--- config.mk ---
export PLATFORM = asap7
export DESIGN_NAME = uart_spi_bridge_flat
export DESIGN_NICKNAME = d
export VERILOG_FILES = /design/src/rtl/uart_spi_bridge_if.sv /design/src/rtl/uart_spi_bridge.sv /design/src/flat_wrapper.sv
export SDC_FILE = /design/constraint.sdc
export NUM_CORES = 1
export LEC_CHECK = 0
export ABC_CLOCK_PERIOD_IN_PS = 520
export BUFFER_PORTS_ARGS = -buffer_cell BUFx2_ASAP7_75t_R
export CORE_ASPECT_RATIO = 1.4
export CORE_MARGIN = 1
export CORE_UTILIZATION = 56
export CORNER = WC
export CTS_CLUSTER_DIAMETER = 50
export DETAILED_ROUTE_END_ITERATION = 10
export HOLD_SLACK_MARGIN = 15.0
export PLACE_DENSITY = 0.81
export SLEW_MARGIN = 15
export SYNTH_ARGS = -nofsm -noshare
export SYNTH_HDL_FRONTEND = slang
export SYNTH_SLANG_ARGS = --single-unit
--- constraint.sdc ---
# times in ps, capacitances in fF
create_clock -name Clk_I -period 520 [get_ports Clk_I]
set_input_delay 130 -clock Clk_I [delete_from_list [all_inputs] [get_ports Clk_I]]
set_output_delay 130 -clock Clk_I [all_outputs]
set_load 10 [all_outputs]
--- src/rtl/uart_spi_bridge_if.sv ---
// rtl/uart_spi_bridge_if.sv - UART/SPI bridge signal bundle with master (bridge) and slave (environment) views
interface uart_spi_bridge_if #(
    parameter int DATA_WIDTH = 24
);
    logic [7:0]            RxData_I;
    logic                  RxValid_I;
    logic [7:0]            TxData_O;
    logic                  TxValid_O;
    logic                  TxBusy_I;
    logic                  SpiReq_O;
    logic [DATA_WIDTH-1:0] SpiData_O;
    logic [DATA_WIDTH-1:0] SpiData_I;
    logic                  SpiValid_I;
    logic                  SpiBusy_I;
    logic                  Overrun_O;
    logic                  Timeout_O;

    modport master (
        input  RxData_I, RxValid_I, TxBusy_I, SpiData_I, SpiValid_I, SpiBusy_I,
        output TxData_O, TxValid_O, SpiReq_O, SpiData_O, Overrun_O, Timeout_O
    );

    modport slave (
        output RxData_I, RxValid_I, TxBusy_I, SpiData_I, SpiValid_I, SpiBusy_I,
        input  TxData_O, TxValid_O, SpiReq_O, SpiData_O, Overrun_O, Timeout_O
    );
endinterface

--- src/rtl/uart_spi_bridge.sv ---
// rtl/uart_spi_bridge.sv - UART byte stream to SPI word bridge; optional partial-word timeout via SPI_BRIDGE_TIMEOUT_EN
module uart_spi_bridge #(
    parameter int DATA_WIDTH     = 24,
    parameter int TIMEOUT_CYCLES = 1000000
) (
    input  logic              Clk_I,
    input  logic              RstP_I,
    uart_spi_bridge_if.master bus
);
    localparam logic [2:0] NBYTES = 3'(DATA_WIDTH / 8);

    typedef enum logic [2:0] {
        COLLECT,
        REQ,
        WAIT,
        SEND,
        GUARD
    } state_t;

    state_t                state;
    state_t                state_nxt;
    logic [DATA_WIDTH-1:0] asm_q;
    logic [DATA_WIDTH-1:0] resp_q;
    logic [DATA_WIDTH-1:0] spi_data_q;
    logic [DATA_WIDTH+7:0] asm_shift;
    logic [2:0]            rx_cnt;
    logic [2:0]            tx_cnt;
    logic [1:0]            req_cnt;
    logic                  overrun_q;
    logic                  timeout_q;
    logic                  rx_take;
    logic                  word_done;
    logic                  tx_fire;
    logic                  timeout_hit;

    // The new byte enters at the bottom; the oldest byte falls off the top.
    assign asm_shift = {asm_q, bus.RxData_I};
    assign rx_take   = (state == COLLECT) && bus.RxValid_I;
    assign word_done = rx_take && (rx_cnt + 3'd1 == NBYTES);
    assign tx_fire   = (state == SEND) && !bus.TxBusy_I;

`ifdef SPI_BRIDGE_TIMEOUT_EN
    logic [31:0] idle_cnt;

    assign timeout_hit = (state == COLLECT) && (rx_cnt != 3'd0) && !bus.RxValid_I
                         && (idle_cnt == 32'(TIMEOUT_CYCLES - 1));

    // Idle cycles since the last byte of a partially assembled word.
    always_ff @(posedge Clk_I or posedge RstP_I) begin
        if (RstP_I) begin
            idle_cnt <= '0;
        end else if ((state != COLLECT) || (rx_cnt == 3'd0) || bus.RxValid_I || timeout_hit) begin
            idle_cnt <= '0;
        end else begin
            idle_cnt <= idle_cnt + 32'd1;
        end
    end
`else
    logic unused_timeout_cfg;

    assign timeout_hit        = 1'b0;
    assign unused_timeout_cfg = ^TIMEOUT_CYCLES;
`endif

    // State register; reset drops straight back to COLLECT, which also drops SpiReq_O.
    always_ff @(posedge Clk_I or posedge RstP_I) begin
        if (RstP_I) begin
            state <= COLLECT;
        end else begin
            state <= state_nxt;
        end
    end

    // Next-state decode.
    always_comb begin
        state_nxt = state;
        case (state)
            COLLECT: if (word_done) state_nxt = REQ;
            // Hold the request at least 3 cycles so the master's 2-flop edge detector sees it.
            REQ:     if (bus.SpiBusy_I && (req_cnt == 2'd2)) state_nxt = WAIT;
            WAIT:    if (bus.SpiValid_I) state_nxt = SEND;
            SEND:    if (tx_fire) state_nxt = GUARD;
            GUARD:   state_nxt = (tx_cnt != 3'd0) ? SEND : COLLECT;
            default: state_nxt = COLLECT;
        endcase
    end

    // Outputs decoded from the state register.
    always_comb begin
        bus.SpiReq_O  = (state == REQ);
        bus.TxValid_O = tx_fire;
        bus.TxData_O  = resp_q[DATA_WIDTH-1 -: 8];
        bus.SpiData_O = spi_data_q;
        bus.Overrun_O = overrun_q;
        bus.Timeout_O = timeout_q;
    end

    // Word assembly from RX bytes, timeout discard, and SPI write word load.
    always_ff @(posedge Clk_I or posedge RstP_I) begin
        if (RstP_I) begin
            asm_q      <= '0;
            rx_cnt     <= '0;
            spi_data_q <= '0;
        end else if (rx_take) begin
            asm_q <= asm_shift[DATA_WIDTH-1:0];
            if (word_done) begin
                spi_data_q <= asm_shift[DATA_WIDTH-1:0];
                rx_cnt     <= '0;
            end else begin
                rx_cnt <= rx_cnt + 3'd1;
            end
        end else if (timeout_hit) begin
            asm_q  <= '0;
            rx_cnt <= '0;
        end
    end

    // Response capture and MSB-first byte unloading toward the UART TX.
    always_ff @(posedge Clk_I or posedge RstP_I) begin
        if (RstP_I) begin
            resp_q <= '0;
            tx_cnt <= '0;
        end else if ((state == WAIT) && bus.SpiValid_I) begin
            resp_q <= bus.SpiData_I;
            tx_cnt <= NBYTES;
        end else if (tx_fire) begin
            resp_q <= resp_q << 8;
            tx_cnt <= tx_cnt - 3'd1;
        end
    end

    // Request-length counter and the one-cycle status pulses.
    always_ff @(posedge Clk_I or posedge RstP_I) begin
        if (RstP_I) begin
            req_cnt   <= '0;
            overrun_q <= 1'b0;
            timeout_q <= 1'b0;
        end else begin
            if (state != REQ) begin
                req_cnt <= '0;
            end else if (req_cnt != 2'd2) begin
                req_cnt <= req_cnt + 2'd1;
            end
            overrun_q <= bus.RxValid_I && (state != COLLECT);
            timeout_q <= timeout_hit;
        end
    end
endmodule

--- src/flat_wrapper.sv ---
// flat-port wrapper written by rule: the top's interface ports become plain ports
module uart_spi_bridge_flat 
#(
    parameter int DATA_WIDTH     = 24,
    parameter int TIMEOUT_CYCLES = 1000000
)
  (Clk_I, RstP_I, bus_RxData_I, bus_RxValid_I, bus_TxBusy_I, bus_SpiData_I, bus_SpiValid_I, bus_SpiBusy_I, bus_TxData_O, bus_TxValid_O, bus_SpiReq_O, bus_SpiData_O, bus_Overrun_O, bus_Timeout_O);
  uart_spi_bridge_if #(.DATA_WIDTH(DATA_WIDTH)) bus_i ();
  input  logic Clk_I;
  input  logic RstP_I;
  input wire logic [$bits(bus_i.RxData_I)-1:0] bus_RxData_I;
  input wire logic [$bits(bus_i.RxValid_I)-1:0] bus_RxValid_I;
  input wire logic [$bits(bus_i.TxBusy_I)-1:0] bus_TxBusy_I;
  input wire logic [$bits(bus_i.SpiData_I)-1:0] bus_SpiData_I;
  input wire logic [$bits(bus_i.SpiValid_I)-1:0] bus_SpiValid_I;
  input wire logic [$bits(bus_i.SpiBusy_I)-1:0] bus_SpiBusy_I;
  output wire logic [$bits(bus_i.TxData_O)-1:0] bus_TxData_O;
  output wire logic [$bits(bus_i.TxValid_O)-1:0] bus_TxValid_O;
  output wire logic [$bits(bus_i.SpiReq_O)-1:0] bus_SpiReq_O;
  output wire logic [$bits(bus_i.SpiData_O)-1:0] bus_SpiData_O;
  output wire logic [$bits(bus_i.Overrun_O)-1:0] bus_Overrun_O;
  output wire logic [$bits(bus_i.Timeout_O)-1:0] bus_Timeout_O;
  assign bus_i.RxData_I = bus_RxData_I;
  assign bus_i.RxValid_I = bus_RxValid_I;
  assign bus_i.TxBusy_I = bus_TxBusy_I;
  assign bus_i.SpiData_I = bus_SpiData_I;
  assign bus_i.SpiValid_I = bus_SpiValid_I;
  assign bus_i.SpiBusy_I = bus_SpiBusy_I;
  assign bus_TxData_O = bus_i.TxData_O;
  assign bus_TxValid_O = bus_i.TxValid_O;
  assign bus_SpiReq_O = bus_i.SpiReq_O;
  assign bus_SpiData_O = bus_i.SpiData_O;
  assign bus_Overrun_O = bus_i.Overrun_O;
  assign bus_Timeout_O = bus_i.Timeout_O;
  uart_spi_bridge #(.DATA_WIDTH(DATA_WIDTH), .TIMEOUT_CYCLES(TIMEOUT_CYCLES)) u_core (.Clk_I(Clk_I), .RstP_I(RstP_I), .bus(bus_i));
endmodule
# Yosys cells after proc, flatten, opt, wreduce, memory -nomap -nowiden

Cells that the tools add are included.

Bits in registers: 76
Output and inout port bits: 36
Logic and storage cells: 52

Add/sub/neg operators: 3
Equal/unequal tests: 12
Muxes and demuxes: 15
Reduce and logical (&&, ||, !) cells: 14

Operators with widths:

| cell                | count |
|---|---|
| $mux 24             | 2 |
| $mux 3              | 8 |
| $mux 16             | 1 |
| $pmux 3 s5          | 1 |
| $eq 3x2->1 const B  | 3 |
| $logic_and 1x1->1   | 6 |
| $mux 2              | 3 |
| $ne 2x2->1 const B  | 3 |
| $reduce_bool 3->1   | 2 |
| $ne 2x1->1 const B  | 2 |
| $reduce_and 4->1    | 1 |
| $reduce_bool 2->1   | 2 |
| $add 3x1->3 const B | 1 |
| $eq 3x1->1 const B  | 1 |
| $eq 3x3->1 const B  | 1 |
| $logic_not 3->1     | 1 |
| $ne 3x1->1 const B  | 1 |
| $sub 3x1->3 const B | 1 |
| $add 2x1->2 const B | 1 |
| $eq 2x2->1 const B  | 1 |
| $reduce_and 2->1    | 1 |
| $logic_not 1->1     | 1 |

# Logic depth before layout (Yosys ltp)

Gate-level depths: netlist of run 1.

Depth in word-level cells: 5
Depth in mapped cells: 8
Gate-level depth less buffers: 5

# Worst setup path after synthesis of run 1

Ideal clock, no wire load.

Path type: reg-to-output
From: register u_core.state[1]
To: output port bus_SpiReq_O
Arrival time: 265.9 ps
Data required time: 390.0 ps
Slack: 124.1 ps
Stages on the path, launching flop included: 4
Cell sequence: DFFASRHQNx1 INVx2 OR3x1 INVx1

Word-level cells in the longest chain between the ends: 1

Ends and longest elaborated chain:

| item                     | line                  | RTL |
|---|---|---|
| start: declaration       | uart_spi_bridge.sv:20 | `state_t state;` |
| start signal: assignment | uart_spi_bridge.sv:70 | `state <= state_nxt;` |
| $eq 3x1->1               | uart_spi_bridge.sv:90 | `bus.SpiReq_O = (state == REQ);` |
| end: declaration         | flat_wrapper.sv:19    | `output wire logic [$bits(bus_i.SpiReq_O)-1:0] bus_SpiReq_O;` |

No other way between the ends.

# Worst setup path after layout of run 1

Same ends and word-level chain as after synthesis.

==> results of run 1 <==
power groups by stage:
stage                     Combinational (mW)  Sequential (mW)  Clock [mW]
after floorplan                        0.310            0.261           0
after detailed placement               0.347            0.266           0
after CTS                              0.349            0.262      0.0987
after global routing                   0.364            0.264       0.103
after global placement                 0.343            0.264           0
final                                  0.350            0.261      0.0980
what timing repair did:
action | 4_1_cts | 5_1_grt
hold buffers | 0 | 0
endpoints found under the setup margin | 1 | 1
setup buffers | 1 | 2
gates resized for setup | 0 | 0
pin swaps | 0 | 0
layout make-up:
class                      instances  area (um2)  share of cell area [%]
multi-input combinational        170        17.6                    27.9
timing repair buffer              81        5.99                    9.54
tap                               82        2.39                    3.81
clock inverter                     2       0.146                   0.232
tie                               77        3.37                    5.36
clock buffer                      14        1.85                    2.95
inverter                          60        2.71                    4.32
sequential                        76        28.8                    45.9
cells by family after synthesis:
| kind of cell | count (synthesis) |
|---|---|
| compound gates | 89 |
| xor+xnor | 7 |
| other cells | 2 |
| simple gates | 74 |
| buf+inv | 85 |
| flops | 76 |
through the flow:
| stage | instances | instance area (um2) | hold slack [ps] | utilization [%] |
|---|---|---|---|---|
| after CTS | 560 | 62.7 | 62.8 | 70.4 |
| after global routing | 562 | 62.8 | 58.3 | 70.5 |
| after floorplan | 408 | 54.9 | 84.5 | - |
| final | 562 | 62.8 | 65.6 | 70.5 |
| after global placement | 543 | 60.6 | 86.9 | 68.0 |
| after detailed placement | 543 | 60.6 | 87.7 | 68.0 |
layer usage:
layer	routed length [um]	up-vias	GRT usage [%]
M7	0	-	0
M4	90	45	3.36
M2	277	1806	16.3
M3	446	179	17.2
M6	0	0	0
M5	41	0	4.00
M1	-	1265	-
registers in the layout, summed over array words and instances, names as in the netlist:
signal                cells
u_core.bus.SpiData_O     24
u_core.rx_cnt             3
u_core.resp_q            24
u_core.tx_cnt             3
u_core.req_cnt            2
u_core.bus.Overrun_O      1
u_core.asm_q             16
u_core.state              3
worst max-delay path by stage:
stage / to / start / slack (ps)
after global routing: bus_SpiReq_O / u_core.state[1]$_DFFE_PP0P_ / -0.7
final: bus_SpiReq_O / u_core.state[1]$_DFFE_PP0P_ / 14
after floorplan: u_core.asm_q[0]$_DFFE_PP0P_ / RstP_I / 41
after CTS: bus_SpiReq_O / u_core.state[1]$_DFFE_PP0P_ / 3
after global placement: u_core.resp_q[7]$_DFFE_PP0P_ / bus_TxBusy_I / 26
after detailed placement: u_core.resp_q[7]$_DFFE_PP0P_ / bus_TxBusy_I / 26
layout by cell type (no fill, tap or decap), drive strengths merged, types with 6 or more instances in the layout:
| cell | synthesis | layout |
|---|---|---|
| AOI21 | 8 | 8 |
| INV | 60 | 62 |
| AND4 | 6 | 6 |
| DFFASRHQN | 76 | 76 |
| AO21 | 22 | 22 |
| NAND2 | 35 | 35 |
| AND3 | 13 | 13 |
| TIEHI | 1 | 76 |
| OR2 | 9 | 9 |
| OA21 | 33 | 33 |
| AO22 | 21 | 21 |
| BUF | 25 | 95 |
worst register-to-register path, delay by kind of cell, from the launching register on:
| kind | cells | stage delay, ps |
|---|---|---|
| AO/OA/AOI/OAI | 1 | 76 |
| buffers and inverters | 1 | 33 |
| flip-flops | 1 | 128 |
| AND/OR/NAND/NOR | 2 | 237 |
==> impl_metrics.csv, run 1 <==
group,metric,value,unit
power,switching_power,0.299,mW
yosys,yosys.cell_count.top_type,"DFFASRHQNx1_ASAP7_75t_R",
grt,grt_first_pass_wirelength,1430,um
run,maxCapViolations,0,
hold_path,worstHoldPathCells,2,
sta,min_period_over_period,97.2,%
yosys,synth_xor_area_share,2.18,%
critical_path,sum_of_buffers_and_inverters_on_the_critical_path,3,
detailed_routing,drtAntennaViolNets,0,
sta,finalSetupTns,0,ps
placement,buffer_ports.inserted,72,
cells_and_area,final_layout_size_suffix_gt1_share,33.8,%
cts,clockRootBuffer,"BUFx4_ASAP7_75t_R",
yosys,netlist_area,51.6,um2
detailed_routing,wl,855,um
critical_path,cp.required,390,ps
critical_path,timing.critical_path.max_delay_family,"buffers and inverters",
critical_path,path_cells,"INVx2 > OR3x1 > INVx1 > BUFx2",
cts,cts_made_buffers,9,
critical_path,r2r_setup_slack,38,ps
sta,worst_pin_slew,201,ps
placement,pre_cts_ws,25.7,ps
yosys,synth_comb_area_leader,"compound AO/OA/AOI/OAI gates",
floorplanning,top_level_ports,74,
yosys,yosys_most_used_dff,"DFFASRHQNx1_ASAP7_75t_R",
hold_path,hold_end,"u_core.resp_q[10]$_DFFE_PP0P_",
hold_path,min-delay-path-class,"primary input to flop",
cells_and_area,insertedDiodeCount,0,
sta,worst_clock_skew,5.92,ps
floorplanning,placementRows,41,
detailed_routing,first_iter_violations,35,
sta,fmax,1.98,GHz
placement,detailedPlacementHpwl,646,um
sta,period_needed,506,ps
critical_path,critical_register_to_register_path_startpoint,"u_core.state[0]$_DFFE_PP0P_",
yosys,yosysWarningCount,1,
critical_path,cp.arrival,376,ps
detailed_routing,vias_per_instance,5.86,
sta,finalSetupViolCount,0,
grt,via_count_of_the_first_global_routing_pass,3238,
yosys,ys_ff_latch,76,
yosys,synth_top_cells_by_area,"DFFASRHQNx1_ASAP7_75t_R (56%), OA21x2_ASAP7_75t_R (6.5%), NAND2x1_ASAP7_75t_R (5.8%), AO22x1_ASAP7_75t_R (5.3%), INVx1_ASAP7_75t_R (4.8%)",
cells_and_area,syn_to_final_growth,21.8,%
cts,htree_levels,3,
critical_path,timing_worst_setup_path_type,"flop to output port",
grt,grt_max_degree,41,
yosys,synthesis.instances,333,
critical_path,worst_r2r_endpoint,"u_core.resp_q[4]$_DFFE_PP0P_",
floorplanning,effective_utilization_at_floorplan,57.9,%
grt,track_usage,8.28,%
floorplanning,core_area,89.1,um2
hold_path,hold_start,"bus_SpiData_I[10]",
sta,fin_ws,14.4,ps
power,share_comb_of_total_power,49.4,%
detailed_routing,dr_pass1_iterations,2,
cells_and_area,final_nets,513,
detailed_routing,vias,3295,
detailed_routing,drc,0,
critical_path,worst_path_max_delay_cell,"DFFASRHQNx1_ASAP7_75t_R",
power,post-layout-total-power,0.709,mW
power,power.density,11300,nW/um2
cts,tritoncts,"done",
yosys,netlist_top_cells_count,"DFFASRHQNx1_ASAP7_75t_R (76), INVx1_ASAP7_75t_R (57), NAND2x1_ASAP7_75t_R (34)",
cts,numClockSinks,76,
cts,worst_setup_hold_path_clk_slew,35,ps
power,pwr-share-clk,13.8,%
critical_path,setup.worst_path.start_class,"flop",
yosys,yosys.cell_types.count,31,
sta,report.final.slew_viol_count,0,
floorplanning,dieArea,135,um2
floorplanning,chipHeight,13.4,um
power,power.leakage,533,nW
cts,skew_pair_late_insertion_delay,91,ps
yosys,postSynth.asyncResetShare,100,%
critical_path,cp.depth,4,
sta,hold_viol_final,0,
outcome,run_status,"finished clean",
yosys,synth_largest_area_cell,"DFFASRHQNx1_ASAP7_75t_R",
yosys,synth_compound_gate_area_share,18.6,%
yosys,seq_area_frac_synth,55.9,%
power,share_of_power_burned_in_registers,36.8,%
cts,clock_path_buffers,2,
critical_path,crit_path_max_incr_delay,109,ps
power,max-vdd-ir-drop,4.36,mV
yosys,average_footprint_of_a_synthesized_cell,0.155,um2
yosys,simple_gate_fraction_of_synth_area,13.2,%
yosys,synth_top_cell_area_share,55.9,%
yosys,synth-adder-area-share,0,%
critical_path,crit_path_capture_type,"output port",
power,power.internal,0.409,mW
power,switching_fraction_of_total_power,42.2,%
critical_path,timing.reg2reg.worst_path_depth,4,
placement,gp_congestion,0.525,
grt,globalRoute.totalOverflow,0,
sta,timing.max_slew.rel_slack,37.2,%
cells_and_area,fillCellCount,478,
floorplanning,die_width,10.1,um
detailed_routing,wl_per_cell,1.52,um
critical_path,crit_fanout,6,
No activity file was read; power rests on OpenSTA's default activity.
==> run 2, diff against run 1 <==
- ABC_CLOCK_PERIOD_IN_PS: 520 -> 450
- CORE_UTILIZATION: 56 -> 51
- PLACE_DENSITY: 0.81 -> 0.78
- clock period: 520 -> 450 ps (I/O delays scaled with it)
==> run 2 against run 1 <==
  * Design area is 0.97% higher
  * Core utilization is 5.7 points lower
  * Critical path type unchanged
  * Largest cell class unchanged
  * Largest power group unchanged
  * Global-route usage is 0.88 points lower
  * Non-clock buffer count is 5 higher
==> impl_metrics.csv, run 2 (synthesis results as in run 1) <==
group,metric,value,unit
placement,detailedPlacementHpwl,616,um
detailed_routing,dr_pass1_iterations,3,
detailed_routing,vias,3354,
placement,gp_congestion,0.559,
detailed_routing,m3_wirelength,416,um
floorplanning,die_width,10.5,um
cts,htree_levels,3,
power,max-vdd-ir-drop,5.52,mV
cells_and_area,syn_to_final_growth,23.0,%
floorplanning,dieArea,146,um2
grt,grt_first_pass_wirelength,1410,um
cts,cts_hold_buf,0,
cells_and_area,insertedDiodeCount,0,
sta,period_needed,443,ps
power,power.leakage,551,nW
cts,numClockSinks,76,
grt,track_usage,7.41,%
power,post-layout-total-power,0.816,mW
cts,worst_setup_hold_path_clk_slew,34,ps
grt,globalRoute.totalOverflow,0,
floorplanning,placementRows,43,
critical_path,cp.arrival,331,ps
critical_path,timing_worst_setup_path_type,"flop to output port",
critical_path,crit_path_capture_type,"output port",
cells_and_area,final_layout_size_suffix_gt1_share,34.8,%
grt,grt_max_degree,59,
placement,buffer_ports.inserted,72,
detailed_routing,drc,0,
sta,worst_clock_skew,5.65,ps
cts,clockRootBuffer,"BUFx4_ASAP7_75t_R",
critical_path,worst_setup_path_startpoint,"u_core.state[0]$_DFFE_PP0P_",
critical_path,critical_register_to_register_path_startpoint,"u_core.state[1]$_DFFE_PP0P_",
detailed_routing,wl,829,um
floorplanning,effective_utilization_at_floorplan,52.7,%
cells_and_area,final_nets,518,
cells_and_area,leading_cell_type_in_the_layout_fill_and_taps_excluded,"BUFx2_ASAP7_75t_R",
placement,pre_cts_ws,23.4,ps
critical_path,cp.required,338,ps
floorplanning,chipHeight,13.9,um
floorplanning,core_area,97.8,um2
cts,cts_made_buffers,9,
power,power.density,12900,nW/um2
grt,via_count_of_the_first_global_routing_pass,3149,
floorplanning,top_level_ports,74,
sta,fin_ws,6.94,ps
sta,hold_viol_final,0,
detailed_routing,wl_per_cell,1.45,um
outcome,run_status,"finished clean",
critical_path,worst_r2r_endpoint,"u_core.resp_q[4]$_DFFE_PP0P_",
cts,clock_path_buffers,2,
cts,tritoncts,"done",
run,maxCapViolations,0,
sta,report.final.slew_viol_count,0,
sta,fmax,2.26,GHz
placement,placed_area,60.9,um2
sta,timing.max_slew.rel_slack,37.2,%
critical_path,timing.reg2reg.worst_path_depth,6,
critical_path,setup.worst_path.start_class,"flop",
sta,finalSetupTns,0,ps
detailed_routing,wl_m2,290,um
cells_and_area,finish.instance_area,63.4,um2
critical_path,r2r_setup_slack,21,ps
detailed_routing,route.m4.wl,90,um
critical_path,crit_fanout,4,
cts,skew_pair_late_insertion_delay,90,ps
sta,finalSetupViolCount,0,
detailed_routing,drtAntennaViolNets,0,
sta,post_route_worst_hold_slack,36.9,ps
sta,grt_setup_unrepaired,"yes",
detailed_routing,first_iter_violations,92,
hold_path,min-delay-path-class,"primary input to async pin",
sta,min_period_over_period,98.5,%
detailed_routing,vias_per_instance,5.87,
sta,worst_pin_slew,201,ps
cells_and_area,final_cell_mix,"BUFx2_ASAP7_75t_R (80), DFFASRHQNx1_ASAP7_75t_R (76), TIEHIx1_ASAP7_75t_R (76), INVx1_ASAP7_75t_R (54), NAND2x1_ASAP7_75t_R (34)",
==> run 2: cell count changes in the layout (fill, tap and decap cells not counted) <==
cell | before | now
INVx1_ASAP7_75t_R | 56 | 54
BUFx3_ASAP7_75t_R | 1 | 2
BUFx10_ASAP7_75t_R | 2 | 1
AND2x6_ASAP7_75t_R | 0 | 1
BUFx8_ASAP7_75t_R | 3 | 2
BUFx6f_ASAP7_75t_R | 1 | 5
BUFx2_ASAP7_75t_R | 79 | 80
INVx2_ASAP7_75t_R | 2 | 4
INVx3_ASAP7_75t_R | 4 | 5
AND2x4_ASAP7_75t_R | 2 | 1
==> run 2: metal layers <==
metal	part of all wire (%)	GRT usage, %
M3	50	14.5
M2	35	15.6
M6	0	0
M7	0	0
M5	3.9	2.77
M4	11	3.83
==> run 2: cell type report <==
cell class / instances / area [um2]
clock buffer: 13 / 1.55
clock inverter: 3 / 0.219
fill: 523 / 34.4
inverter: 60 / 2.74
multi-input combinational: 170 / 17.6
sequential: 76 / 28.8
tap: 86 / 2.51
tie: 77 / 3.37
timing repair buffer: 86 / 6.66
==> run 2: worst max path at each step <==
stage	to	slack, ps	cells past startpoint
6_report	bus_SpiReq_O	7	3
4_1_cts	bus_TxValid_O	4	3
3_5_place_dp	u_core.resp_q[4]$_DFFE_PP0P_	23	5
2_1_floorplan	bus_SpiReq_O	72	3
5_1_grt	bus_SpiReq_O	-4	3
3_3_place_gp	u_core.resp_q[7]$_DFFE_PP0P_	28	6
==> run 2: worst max-delay path, stage by stage, from the launching register on <==
cell and delay (ps):
DFFASRHQNx1_ASAP7_75t_R 119, OR3x1_ASAP7_75t_R 63, INVx2_ASAP7_75t_R 21, BUFx6f_ASAP7_75t_R 36
==> run 2: where the power goes <==
part           switching, mW  internal [mW]  leakage (nW)
Clock                 0.0511         0.0508          29.8
Combinational          0.256          0.158           332
Sequential            0.0392          0.260           189
==> run 2: per-stage QoR <==
step,cells,util (%)
floorplan,408,-
finish,571,64.9
detailed placement,547,62.2
CTS,568,64.6
global placement,547,62.2
global route,571,64.9
==> run 2: repair_timing <==
item,4_1_cts,5_1_grt
gates resized for setup,7,2
pin swaps,1,1
setup buffers,6,3
endpoints found under the setup margin,2,2
